$ cat config.mk
export PLATFORM = asap7
export DESIGN_NAME = b_type_flat
export DESIGN_NICKNAME = d
export VERILOG_FILES = /design/src/rtl/riscv_pkg.sv /design/src/rtl/instr_io.sv /design/src/rtl/branch_cmp.sv /design/src/rtl/b_type.sv /design/src/flat_wrapper.sv
export SDC_FILE = /design/constraint.sdc
export NUM_CORES = 1
export LEC_CHECK = 0
export BUFFER_PORTS_ARGS = -buffer_cell BUFx2_ASAP7_75t_R
export CORE_AREA = 1 1 16.7 16.9
export CORNER = WC
export CTS_BUF_LIST = BUFx8_ASAP7_75t_R
export DETAILED_ROUTE_END_ITERATION = 10
export DIE_AREA = 0 0 17.7 17.9
export PLACE_DENSITY = 0.55
export SLEW_MARGIN = 20
export SYNTH_ARGS = -nofsm -noshare
export SYNTH_HDL_FRONTEND = slang
export SYNTH_HIERARCHICAL = 1
export SYNTH_MINIMUM_KEEP_SIZE = 0
export SYNTH_SLANG_ARGS = --single-unit
$ cat constraint.sdc
# times in ps, capacitances in fF
create_clock -name io_clk -period 1630 [get_ports io_clk]
set_input_delay 81.5 -clock io_clk [delete_from_list [all_inputs] [get_ports io_clk]]
set_output_delay 81.5 -clock io_clk [all_outputs]
set_load 0.5 [all_outputs]
$ cat src/rtl/riscv_pkg.sv
// riscv_pkg: shared RV32I constants and the B-type funct3 encoding.
package riscv_pkg;
   localparam int XLEN = 32;
   localparam int PC_STEP = 4;
   localparam logic [6:0] B_OPCODE = 7'b1100011;
   typedef enum logic [2:0] {
      BEQ  = 3'b000,
      BNE  = 3'b001,
      BLT  = 3'b100,
      BGE  = 3'b101,
      BLTU = 3'b110,
      BGEU = 3'b111
   } branch_instr;
endpackage

$ cat src/rtl/instr_io.sv
// Instr_IO: port bus between the branch unit and whoever drives it.
interface Instr_IO #(parameter int XLEN = 32);
   logic clk;
   logic rst_n;
   logic [31:0] idata;
   logic [XLEN-1:0] iaddr;
   logic signed [XLEN-1:0] imm;
   logic signed [XLEN-1:0] rv1;
   logic signed [XLEN-1:0] rv2;
   logic [XLEN-1:0] iaddr_val;
   logic taken;
   logic illegal;
   logic misalign;
   logic [XLEN-1:0] iaddr_val_q;
   logic taken_q;
   logic illegal_q;
   logic misalign_q;
   modport dut (
      input clk, rst_n, idata, iaddr, imm, rv1, rv2,
      output iaddr_val, taken, illegal, misalign, iaddr_val_q, taken_q, illegal_q, misalign_q
   );
   modport driver (
      output clk, rst_n, idata, iaddr, imm, rv1, rv2,
      input iaddr_val, taken, illegal, misalign, iaddr_val_q, taken_q, illegal_q, misalign_q
   );
endinterface

$ cat src/rtl/branch_cmp.sv
// branch_cmp: funct3 decode and rv1/rv2 comparison for conditional branches.
module branch_cmp
   import riscv_pkg::*;
(
   input  logic [2:0]             funct3,
   input  logic signed [XLEN-1:0] rv1,
   input  logic signed [XLEN-1:0] rv2,
   output logic                   taken,
   output logic                   illegal
);
   always_comb begin
      taken = 1'b0;
      illegal = 1'b0;
      // unknown funct3 falls into default and is treated as illegal
      case (funct3)
         BEQ:     taken = rv1 == rv2;
         BNE:     taken = rv1 != rv2;
         BLT:     taken = rv1 < rv2;
         BGE:     taken = rv1 >= rv2;
         BLTU:    taken = $unsigned(rv1) < $unsigned(rv2);
         BGEU:    taken = $unsigned(rv1) >= $unsigned(rv2);
         default: illegal = 1'b1;
      endcase
   end
endmodule

$ cat src/rtl/b_type.sv
// b_type: RV32I branch resolution; combinational next PC plus a registered copy.
module b_type
   import riscv_pkg::*;
(
   Instr_IO.dut io
);
   logic [XLEN-1:0] target;
   logic            taken;
   logic            illegal;
   logic            misalign;
   logic [XLEN-1:0] next_pc;
   branch_cmp u_cmp (
      .funct3  (io.idata[14:12]),
      .rv1     (io.rv1),
      .rv2     (io.rv2),
      .taken   (taken),
      .illegal (illegal)
   );
   assign target = io.iaddr + $unsigned(io.imm);
   // an unaligned target is only flagged, never corrected
   assign misalign = taken & (|target[1:0]);
   assign next_pc = taken ? target : io.iaddr + XLEN'(PC_STEP);
   assign io.iaddr_val = next_pc;
   assign io.taken = taken;
   assign io.illegal = illegal;
   assign io.misalign = misalign;
   always_ff @(posedge io.clk or negedge io.rst_n) begin
      if (!io.rst_n) begin
         io.iaddr_val_q <= '0;
         io.taken_q <= 1'b0;
         io.illegal_q <= 1'b0;
         io.misalign_q <= 1'b0;
      end else begin
         io.iaddr_val_q <= next_pc;
         io.taken_q <= taken;
         io.illegal_q <= illegal;
         io.misalign_q <= misalign;
      end
   end
endmodule

$ cat src/flat_wrapper.sv
// flat-port wrapper written by rule: the top's interface ports become plain ports
module b_type_flat import riscv_pkg::*;
  (io_clk, io_rst_n, io_idata, io_iaddr, io_imm, io_rv1, io_rv2, io_iaddr_val, io_taken, io_illegal, io_misalign, io_iaddr_val_q, io_taken_q, io_illegal_q, io_misalign_q);
  Instr_IO io_i ();
  input wire logic [$bits(io_i.clk)-1:0] io_clk;
  input wire logic [$bits(io_i.rst_n)-1:0] io_rst_n;
  input wire logic [$bits(io_i.idata)-1:0] io_idata;
  input wire logic [$bits(io_i.iaddr)-1:0] io_iaddr;
  input wire logic [$bits(io_i.imm)-1:0] io_imm;
  input wire logic [$bits(io_i.rv1)-1:0] io_rv1;
  input wire logic [$bits(io_i.rv2)-1:0] io_rv2;
  output wire logic [$bits(io_i.iaddr_val)-1:0] io_iaddr_val;
  output wire logic [$bits(io_i.taken)-1:0] io_taken;
  output wire logic [$bits(io_i.illegal)-1:0] io_illegal;
  output wire logic [$bits(io_i.misalign)-1:0] io_misalign;
  output wire logic [$bits(io_i.iaddr_val_q)-1:0] io_iaddr_val_q;
  output wire logic [$bits(io_i.taken_q)-1:0] io_taken_q;
  output wire logic [$bits(io_i.illegal_q)-1:0] io_illegal_q;
  output wire logic [$bits(io_i.misalign_q)-1:0] io_misalign_q;
  assign io_i.clk = io_clk;
  assign io_i.rst_n = io_rst_n;
  assign io_i.idata = io_idata;
  assign io_i.iaddr = io_iaddr;
  assign io_i.imm = io_imm;
  assign io_i.rv1 = io_rv1;
  assign io_i.rv2 = io_rv2;
  assign io_iaddr_val = io_i.iaddr_val;
  assign io_taken = io_i.taken;
  assign io_illegal = io_i.illegal;
  assign io_misalign = io_i.misalign;
  assign io_iaddr_val_q = io_i.iaddr_val_q;
  assign io_taken_q = io_i.taken_q;
  assign io_illegal_q = io_i.illegal_q;
  assign io_misalign_q = io_i.misalign_q;
  b_type u_core (.io(io_i));
endmodule
* Word level (Yosys, flattened, before mapping) *
Cells that the tools add are included.

cells by class
  add/sub/neg operators = 2
  eq/ne operators = 7
  order comparisons = 4
  bitwise logic cells = 1
  reductions and logical operators = 3
  mux-type cells = 3

operators with widths
  operator                                                                count
  32-bit greater-or-equal comparator                                      2
  32-bit less-than comparator                                             2
  32-bit by 3-bit adder with 32-bit output (second input constant)        1
  32-bit adder                                                            1
  32-bit equality test                                                    1
  32-bit two-way mux                                                      1
  32-bit != test                                                          1
  3-bit equality test (second input constant)                             4
  1-bit one-hot mux with 6 select lines                                   1
  6-bit OR reduction                                                      1
  3-bit by 1-bit equality test with 1-bit output (second input constant)  1
  3-bit logical NOT                                                       1
  2-bit OR reduction                                                      1
  1-bit bitwise AND                                                       1
  1-bit two-way mux                                                       1

word-level totals
  logic and storage cells = 24
  flip-flop bits (word level) = 35
  input port bits = 162

* Longest topological paths before layout *
Gate-level depths: netlist (run 1).

  word-level depth = 3
  gate-level depth with buffers = 16
  gate-level depth less buffers = 15

* Cells and area by module *
Netlist (run 1), hierarchy kept.

by module, submodules not included
  module      area an instance (sq um)  instances  cells each  sequential area each (sq um)
  b_type      64.225                    1          499         13.268
  branch_cmp  19.960                    1          191         0.000

* Least setup slack after synthesis (run 1) *
No wires, ideal clock.

  path type = input to output
  start = in io_rv2[20]
  end = out io_iaddr_val[28]
  required time = 1548.5 ps
  buffers on the path = 2
  data arrival time = 704.9 ps
  stages on the path = 14
  path slack = 843.6 ps
  path through = XNOR2x2 AND3x1 OA211x2 OA21x2 OR4x1 OR4x1 AOI21x1 AO211x2 BUFx8 INVx1 BUFx2 AO32x1 OR3x1 XOR2x2

on the way
  cells in the longest elaborated chain, start to end = 3
  elaborated cells on any way between the ends = 8
  classes of those cells = order compare (4); eq/ne (2); mux (2)

ends and longest elaborated chain
  item                                                              line                source
  start, declared                                                   flat_wrapper.sv:11  input wire logic [$bits(io_i.rv2)-1:0] io_rv2;
  32-bit greater-or-equal comparator, or another cell as far along  branch_cmp.sv:21    BGEU: taken = $unsigned(rv1) >= $unsigned(rv2);
  1-bit one-hot mux with 6 select lines (*)                         branch_cmp.sv:15    case (funct3)
  net io_taken                                                      flat_wrapper.sv:13  output wire logic [$bits(io_i.taken)-1:0] io_taken;
  32-bit two-way mux (*)                                            b_type.sv:22        assign next_pc = taken ? target : io.iaddr + XLEN'(PC_STEP);
  end, declared                                                     flat_wrapper.sv:12  output wire logic [$bits(io_i.iaddr_val)-1:0] io_iaddr_val;

The timed path passes the listed nets; every way through them passes the cells marked *.

* Worst setup path after layout (run 1) *
  start = in io_rv2[20]
  end = out io_iaddr_val[30]

on the way
  cells in the longest elaborated chain, start to end = 3
  elaborated cells on any way between the ends = 8
  classes of those cells = order compare (4); eq/ne (2); mux (2)

ends and longest elaborated chain
  item                                                              line
  32-bit greater-or-equal comparator, or another cell as far along  branch_cmp.sv:21
  1-bit one-hot mux with 6 select lines (*)                         branch_cmp.sv:15
  32-bit two-way mux (*)                                            b_type.sv:22

Mark *: on every way between the ends. The rest lies on a longest branch, timed or not.

==> flow_summary.toml, run 1 <==
[clock_tree]
htree_num_levels = 2
clkTransAtPathRegs_ps = 23
holdBufCountCts = 0
cts_buffers = 5
post-cts-setup-buffers = 0
cts-resized-gates = 0
clk_path_buf_depth = 2
cts-root-buf = "BUFx8"
cts_tree = "done"
cts.sinks = 35

[synth]
ys_warn_count = 34
ys_seq_elements = 35
synth_cell_types = 45
synth_top_flop_cell = "DFFASRHQNx1"
syn_area_sq_um = 84.2
async_flop_share_pct = 100
synth.avg_cell_area_sq_um = 0.122
netlist_instances = 690
ys_seq_area_share_pct = 15.8

[final_layout]
final_common_cell = "BUFx2"
antenna_cells = 0
regArea_sq_um = 13.3
area.growth.synth_to_final_pct = 21.1
fill_cells = 1376
final_cell_mix = "BUFx2, AND2x2, INVx1"
drive_above_1_share_pct = 59.1
finalNetCount = 1070
multi_input_area_sq_um = 64.0

[timing]
worstMarginPinSlew_ps = 215
maxSlewViolCount = 0
fin_crit_ps = 1000
hold-worst-slack_ps = 13.1
slew_headroom_pct = 32.7
hold_violations = 0
tns_ps = 0
rsz0062_at_grt = "false"
setup_violations = 0
fin_crit_sh_pct = 61.4
fmax_mhz = 1000

[global_route]
grt_start_max_net_pins = 35
grt_usage_pct = 7.92
grt_overflow = 0
grt_pass1_vias = 6530
grt_pass1_wl_um = 3250

[floorplan]
dieWidth_um = 17.7
die_area_sq_um = 317
core_area_sq_um = 245
fp.dieH_um = 17.9
rows = 58
start_util_pct = 34.3
ios = 232

[placed_design]
dp_hpwl_um = 1810
place_congestion = 0.573
port_buffers = 202

[detailed_routing]
via_count = 6928
routed_wl_um = 2120
ant_nets = 0
drc = 0
drt_iter0_markers = 147
wl_per_cell_um = 2.07
drtPass1Iterations = 4
post_drt_via_cell_ratio = 6.77

[pwr]
ir_drop_v = 0.000377
pwr_density_cell_nw_per_um2 = 980
leakage_nw = 1070

[critical_path]
path_max_fanout = 34
crit_arrival_ps = 919
criticalPathCategory = "in2out"
critPathLaunchType = "primary input"
cp.required_ps = 1549
end_kind = "output port"

[hold_path]
holdCritPathClass = "in2async"

[job]
max-cap-violations = 0

[status]
status = "finished, final reports clean"
[critical path, stage by stage]
cell	delay, ps
BUFx2	27
XNOR2x2	54
AND3x1	33
OA211x2	59
OA21x2	37
OR4x1	61
OR4x1	66
AOI21x1	22
AO211x2	94
INVx2	119
AND4x1	52
AO21x1	35
AO21x1	34
OR3x1	49
XOR2x2	56
BUFx2	28
[registers in the layout, indices dropped and copies added, names as in the netlist]
register	flops
u_core/io.misalign_q	1
u_core/io.taken_q	1
u_core/io.iaddr_val_q	32
u_core/io.illegal_q	1
[per-stage QoR]
stage / total power, W / area [sq um] / instances / utilization (%) / setup WS [ps]
final: 0.0000999 / 102 / 1023 / 41.6 / 630
after global placement: 0.0000832 / 101 / 1016 / 41.1 / 628
after detailed placement: 0.0000832 / 101 / 1016 / 41.1 / 624
after global routing: 0.000104 / 102 / 1023 / 41.6 / 592
after floorplan: 0.0000650 / 85.7 / 724 / - / 844
after CTS: 0.000101 / 102 / 1023 / 41.6 / 620
[cell type report]
| class | count | share of cell area (%) |
|---|---|---|
| tie cells | 35 | 1.50 |
| clock inverters | 1 | 0.0572 |
| well taps | 116 | 3.32 |
| clock buffers | 6 | 1.03 |
| flip-flops and latches | 35 | 13.0 |
| multi-input cells | 541 | 62.8 |
| inverters | 85 | 3.71 |
| repair buffers | 204 | 14.6 |
[cells in the mapped netlist (all sizes together) (2+ instances only)]
| library cell | count | area share, % |
|---|---|---|
| AND2 | 88 | 9.1 |
| INV | 85 | 4.5 |
| XOR2 | 74 | 14 |
| AO21 | 70 | 7.3 |
| MAJ | 58 | 9.0 |
| XNOR2 | 39 | 7.6 |
| AND3 | 36 | 3.8 |
| DFFASRHQN | 35 | 16 |
| BUF | 28 | 3.7 |
| AND4 | 25 | 3.2 |
| OA21 | 19 | 2.3 |
| NAND2 | 18 | 1.9 |
| AO221 | 15 | 2.6 |
| OA211 | 15 | 2.1 |
| OR2 | 13 | 1.4 |
| AND5 | 10 | 1.6 |
| OR3 | 9 | 0.94 |
| AO32 | 8 | 1.1 |
| AO22 | 6 | 0.94 |
| AO31 | 6 | 1.7 |
| AOI21 | 6 | 0.83 |
| NOR2 | 6 | 0.62 |
| OR4 | 4 | 0.48 |
| AO211 | 3 | 0.83 |
| AOI211 | 3 | 0.62 |
| NOR3 | 2 | 0.38 |
| OAI21 | 2 | 0.28 |
[power breakdown]
| part | switching, W | leakage (nW) | internal [W] |
|---|---|---|---|
| Combinational | 0.0000256 | 960 | 0.0000332 |
| Clock | 0.00000769 | 20.5 | 0.00000989 |
| Sequential | 0.000000911 | 86.6 | 0.0000215 |
| Total | 0.0000342 | 1070 | 0.0000647 |
[routing by layer]
metal,global-route usage [%],wire length [um],part of all wire [%],vias up
M1,-,-,-,2770
M2,16.5,799,38,3694
M3,15.2,948,45,360
M4,4.33,254,12,104
M5,2.98,117,5.5,0
M6,0,0,0,0
M7,0,0,0,-
[cell families (layout without fill, tap and decap cells)]
family | count (synthesis) | count (layout) | share of synthesized area [%]
compound gates | 157 | 157 | 21.4
simple gates | 212 | 212 | 23.6
xor+xnor | 113 | 113 | 21.7
buf+inv | 113 | 296 | 8.19
flops | 35 | 35 | 15.8
fa+ha+maj | 59 | 59 | 9.28
other cells | 1 | 35 | 0.0520
[worst paths after layout]
path | startpoint | endpoint | slack (ps) | depth (start not counted)
hold / removal | io_rst_n | u_core/io.iaddr_val_q[5]$_DFF_PN0_ | 13 | 1
max in group asynchronous | io_rst_n | u_core/io.iaddr_val_q[12]$_DFF_PN0_ | 1471 | 2
min in group io_clk | io_iaddr[27] | u_core/io.iaddr_val_q[27]$_DFF_PN0_ | 39 | 2
setup / recovery | io_rv2[20] | io_iaddr_val[30] | 630 | 16
Power figures use the tool's default switching activity.
==> run 2: changes to the inputs <==
PLACE_DENSITY = 0.58   (was 0.55)
clock period = 905 ps   (was 1630 ps; I/O delays follow)
==> run 2 against run 1 <==
Critical path depth grew 1. Sequential share of layout area shrank 0.063 points. Die area is the same. Combinational power grew 79%. Cell count grew 0.49%. Worst setup slack lost 540 ps. Wire length grew 0.52%. Critical path type unchanged. Hold slack lost 10 ps. Global-route usage grew 0.075 points. Flip-flop and latch count is the same. Via count shrank 0.64%.
==> flow_summary.toml, run 2 (synthesis results as in run 1) <==
[critical_path]
cp_cell_sequence = "BUFx2, XNOR2x1, OA21x2, AND4x1, AND2x2, AND5x1, AND3x2, XOR2x1, AO221x1, AO211x2, BUFx5, AND2x2, AO21x1, AO21x1, OR3x1, XOR2x2, BUFx2"
cp_slowest_cell = "BUFx5"
startpoint = "io_rv1[11]"
crit_arrival_ps = 765
end_kind = "output port"
criticalPathCategory = "in2out"
max_stage_delay_ps = 67
critPathBufInv = 3
critPathLaunchType = "primary input"
cp.required_ps = 860
path_max_fanout = 36
crit_family = "simple AND/OR/NAND/NOR gates"

[final_layout]
largest_register_ffs = 32
finalNetCount = 1074
area.growth.synth_to_final_pct = 21.6
final_cell_mix = "BUFx2, AND2x2, INVx1"
fill_cells = 1339
drive_above_1_share_pct = 59.2
fin_util_pct = 41.8
final_common_cell = "BUFx2"
top_register = "u_core/io.iaddr_val_q"
antenna_cells = 0

[pwr]
combPwrFrac_pct = 58.9
leakage_nw = 1080
ir_drop_v = 0.000886
clockPowerShare_pct = 18.8
p_sw_w = 0.0000616
pwr_density_cell_nw_per_um2 = 1780
swShare_pct = 33.8
power_w = 0.000182
p_int_w = 0.000120
seq_power_share_pct = 22.2

[floorplan]
die_area_sq_um = 317
core_area_sq_um = 245
rows = 58
dieWidth_um = 17.7
fp.dieH_um = 17.9
ios = 232
start_util_pct = 34.3

[detailed_routing]
routed_wl_um = 2130
ant_nets = 0
drtPass1Iterations = 4
drt_iter0_markers = 157
wl_per_cell_um = 2.07
post_drt_via_cell_ratio = 6.70
via_count = 6884
drc = 0

[timing]
setup_violations = 0
hold_violations = 0
fin_crit_ps = 810
rsz0062_at_grt = "false"
maxSlewViolCount = 0
worstMarginPinSlew_ps = 179
tns_ps = 0
fmax_mhz = 1230
fin_crit_sh_pct = 89.5
slew_headroom_pct = 44.1
fin_ws_ps = 94.7

[clock_tree]
cts-resized-gates = 0
cts-root-buf = "BUFx8"
htree_num_levels = 2
cts.sinks = 35
cts_buffers = 5
clk_path_buf_depth = 2
cts_tree = "done"
clkTransAtPathRegs_ps = 21

[placed_design]
port_buffers = 202
place_congestion = 0.578
dp_hpwl_um = 1830
dp_worst_setup_slack_ps = 91.8

[status]
status = "finished, final reports clean"

[hold_path]
min_from = "io_iaddr[27]"
holdCritPathClass = "in2reg"

[job]
max-cap-violations = 0

[global_route]
grt_pass1_wl_um = 3290
grt_usage_pct = 8.00
grt_start_max_net_pins = 37
grt_pass1_vias = 6553
grt_overflow = 0
## run 2: cell count changes in the layout (fill, tap and decap cells not counted)
| cell | before | now |
|---|---|---|
| INVx1 | 81 | 82 |
| INVx2 | 5 | 4 |
| BUFx2 | 204 | 207 |
| BUFx5 | 0 | 1 |
| BUFx8 | 6 | 7 |
## run 2: metrics by stage
| step | cell area (sq um) | hold WS [ps] | cells |
|---|---|---|---|
| global route | 102 | 1.28 | 1028 |
| global placement | 101 | 58.5 | 1019 |
| finish | 102 | 2.91 | 1028 |
| CTS | 102 | 0.881 | 1028 |
| detailed placement | 101 | 60.5 | 1019 |
| floorplan | 85.7 | 17.0 | 724 |
## run 2: timing repair
action / 4_1_cts / 5_1_grt
hold buffers: 1 / 0
setup buffers: 0 / 0
setup endpoints to repair: 0 / 0
endpoints found under the hold margin: 11 / 0
## run 2: per-layer routing
| metal | part of all wire [%] | wire length [um] | global-route usage [%] |
|---|---|---|---|
| M4 | 12 | 250 | 4.60 |
| M6 | 0 | 0 | 0 |
| M7 | 0 | 0 | 0 |
| M5 | 4.3 | 91 | 2.32 |
| M2 | 38 | 814 | 16.9 |
| M3 | 46 | 974 | 15.5 |
## run 2: worst paths after layout
| check | cells past startpoint | to | slack, ps |
|---|---|---|---|
| max | 17 | io_iaddr_val[30] | 95 |
| min | 2 | u_core/io.iaddr_val_q[27]$_DFF_PN0_ | 3 |
| max in group asynchronous | 3 | u_core/io.iaddr_val_q[16]$_DFF_PN0_ | 753 |
| min in group asynchronous | 2 | u_core/io.iaddr_val_q[28]$_DFF_PN0_ | 3 |
## run 2: final cells by class
| cell class | instances | area (sq um) | area share [%] |
|---|---|---|---|
| well taps | 116 | 3.38 | 3.30 |
| inverters | 85 | 3.78 | 3.69 |
| tie cells | 35 | 1.53 | 1.49 |
| repair buffers | 208 | 15.2 | 14.8 |
| clock inverters | 1 | 0.0437 | 0.0427 |
| clock buffers | 7 | 1.22 | 1.20 |
| flip-flops and latches | 35 | 13.3 | 13.0 |
| multi-input cells | 541 | 64.0 | 62.5 |
## run 2: power groups by stage
stage / Sequential, W / Combinational, W / Clock [W]
floorplan: 0.0000410 / 0.0000754 / 0
global placement: 0.0000411 / 0.000108 / 0
detailed placement: 0.0000413 / 0.000108 / 0
CTS: 0.0000406 / 0.000109 / 0.0000353
global route: 0.0000408 / 0.000113 / 0.0000368
finish: 0.0000405 / 0.000107 / 0.0000343
==> run 3: changes to the inputs <==
BUFFER_PORTS_ARGS = -buffer_cell BUFx4_ASAP7_75t_R   (was -buffer_cell BUFx2_ASAP7_75t_R)
clock period = 720 ps   (was 905 ps; I/O delays follow)
==> run 3 against run 2 <==
Critical path depth unchanged. Die area did not move. Hold slack better by 9.7 ps. Largest cell class unchanged.
==> flow_summary.toml, run 3 (synthesis results as in run 1) <==
[timing]
fin_ws_ps = 11.0
fin_crit_ps = 709
hold_violations = 0
slew_headroom_pct = 56.0
setup_violations = 0
maxSlewViolCount = 0
fin_crit_sh_pct = 98.5
rsz0062_at_grt = "true"
worstMarginPinSlew_ps = 141
tns_ps = 0
fmax_mhz = 1410

[final_layout]
final_common_cell = "BUFx4"
final_cell_mix = "BUFx4, AND2x2, INVx1"
largest_register_ffs = 32
drive_above_1_share_pct = 62.1
top_register = "u_core/io.iaddr_val_q"
fill_cells = 1320
final_area_sq_um = 114
antenna_cells = 0
area.growth.synth_to_final_pct = 34.9
finalNetCount = 1118

[detailed_routing]
drtPass1Iterations = 4
ant_nets = 0
wl_per_cell_um = 2.05
drt_iter0_markers = 118
post_drt_via_cell_ratio = 6.65
routed_wl_um = 2200
via_count = 7118
drc = 0

[floorplan]
ios = 232
die_area_sq_um = 317
start_util_pct = 34.3
dieWidth_um = 17.7
fp.dieH_um = 17.9
rows = 58
core_area_sq_um = 245

[critical_path]
criticalPathCategory = "in2out"
end_kind = "output port"
path_max_fanout = 6
cp.required_ps = 684
cp_slowest_cell = "XOR2x2"
path_common_cell = "MAJx2"
max_stage_delay_ps = 57
cp_cell_sequence = "BUFx4, INVx1, AND2x2, MAJx2, MAJx2, MAJx2, AO221x1, OR2x2, AO221x1, AO211x2, INVx3, BUFx6f, NOR2x2, AO32x1, OR3x1, XOR2x2, BUFx6f"
crit_arrival_ps = 673
critPathLaunchType = "primary input"

[clock_tree]
cts_tree = "done"
clk_path_buf_depth = 2
cts_buffers = 5
clkTransAtPathRegs_ps = 24
cts.sinks = 35
cts-root-buf = "BUFx8"
htree_num_levels = 2

[placed_design]
place_congestion = 0.579
port_buffers = 202
postPlaceCellArea_sq_um = 110
dp_hpwl_um = 1880
dp_worst_setup_slack_ps = -21.2

[global_route]
grt_usage_pct = 8.18
grt_overflow = 0
grt_start_max_net_pins = 36
grt_pass1_wl_um = 3360
grt_pass1_vias = 6783

[pwr]
pwr_density_cell_nw_per_um2 = 2200
leakage_nw = 1320
ir_drop_v = 0.00121

[job]
max-cap-violations = 0

[hold_path]
holdCritPathClass = "in2reg"

[status]
status = "finished, final reports clean"
-- run 3: cell types whose count changed in the layout (fill, tap and decap cells not counted), moves of 6 or more --
cell    before  now
BUFx4        0  175
BUFx2      207   35
BUFx4f       0   20
BUFx3        0    9
BUFx6f       0    8
INVx1       82   76
-- run 3: layer usage --
| layer | wire [um] | track usage, % | share of wire [%] | vias to the layer above |
|---|---|---|---|---|
| M5 | 102 | 2.57 | 4.6 | 0 |
| M1 | - | - | - | 2864 |
| M6 | 0 | 0 | 0 | 0 |
| M2 | 816 | 16.9 | 37 | 3789 |
| M3 | 1000 | 15.7 | 46 | 366 |
| M4 | 275 | 5.05 | 13 | 99 |
| M7 | 0 | 0 | 0 | - |
-- run 3: timing repair --
item,CTS,global route
setup buffers,5,3
hold buffers,1,0
gates resized for setup,15,45
endpoints found under the setup margin,22,22
pin swaps,33,48
cloned,1,0
hold endpoints to repair,33,0
-- run 3: area by class of cell --
class | count | area [sq um] | share of cell area [%]
inverter | 85 | 3.86 | 3.40
multi-input combinational | 541 | 64.5 | 56.8
tie | 35 | 1.53 | 1.35
tap | 116 | 3.38 | 2.98
timing repair buffer | 252 | 25.9 | 22.8
clock inverter | 1 | 0.0583 | 0.0514
clock buffer | 6 | 1.05 | 0.925
sequential | 35 | 13.3 | 11.7
-- run 3: worst paths after layout --
| path | start | to | cells after the start |
|---|---|---|---|
| min in group asynchronous | io_rst_n | u_core/io.iaddr_val_q[28]$_DFF_PN0_ | 2 |
| worst min-delay path | io_idata[13] | u_core/io.illegal_q$_DFF_PN0_ | 2 |
| max in group asynchronous | io_rst_n | u_core/io.iaddr_val_q[17]$_DFF_PN0_ | 2 |
| worst max-delay path | io_rv2[4] | io_iaddr_val[28] | 17 |
-- run 3: where the power goes --
group          internal (W)   total, W  switching, W
logic             0.0000974   0.000159     0.0000601
registers         0.0000487  0.0000510    0.00000217
clock network     0.0000224  0.0000396     0.0000172
total              0.000169   0.000249     0.0000794
-- run 3: stage by stage --
step                hold slack (ps)  std cells  total power, W  util, %
floorplan                      7.75        724        0.000146        -
global placement               73.4       1054        0.000207     44.8
detailed placement             74.0       1054        0.000207     44.8
CTS                            11.0       1068        0.000249     45.6
global route                   9.42       1071        0.000260     46.3
finish                         12.6       1071        0.000249     46.3
-- run 3: worst max-delay path: cells and delay by family --
kind / cells / cell delay [ps]
simple gates: 4 / 138
buf+inv: 5 / 122
xor+xnor: 1 / 57
compound gates: 4 / 189
fa+ha+maj: 3 / 127
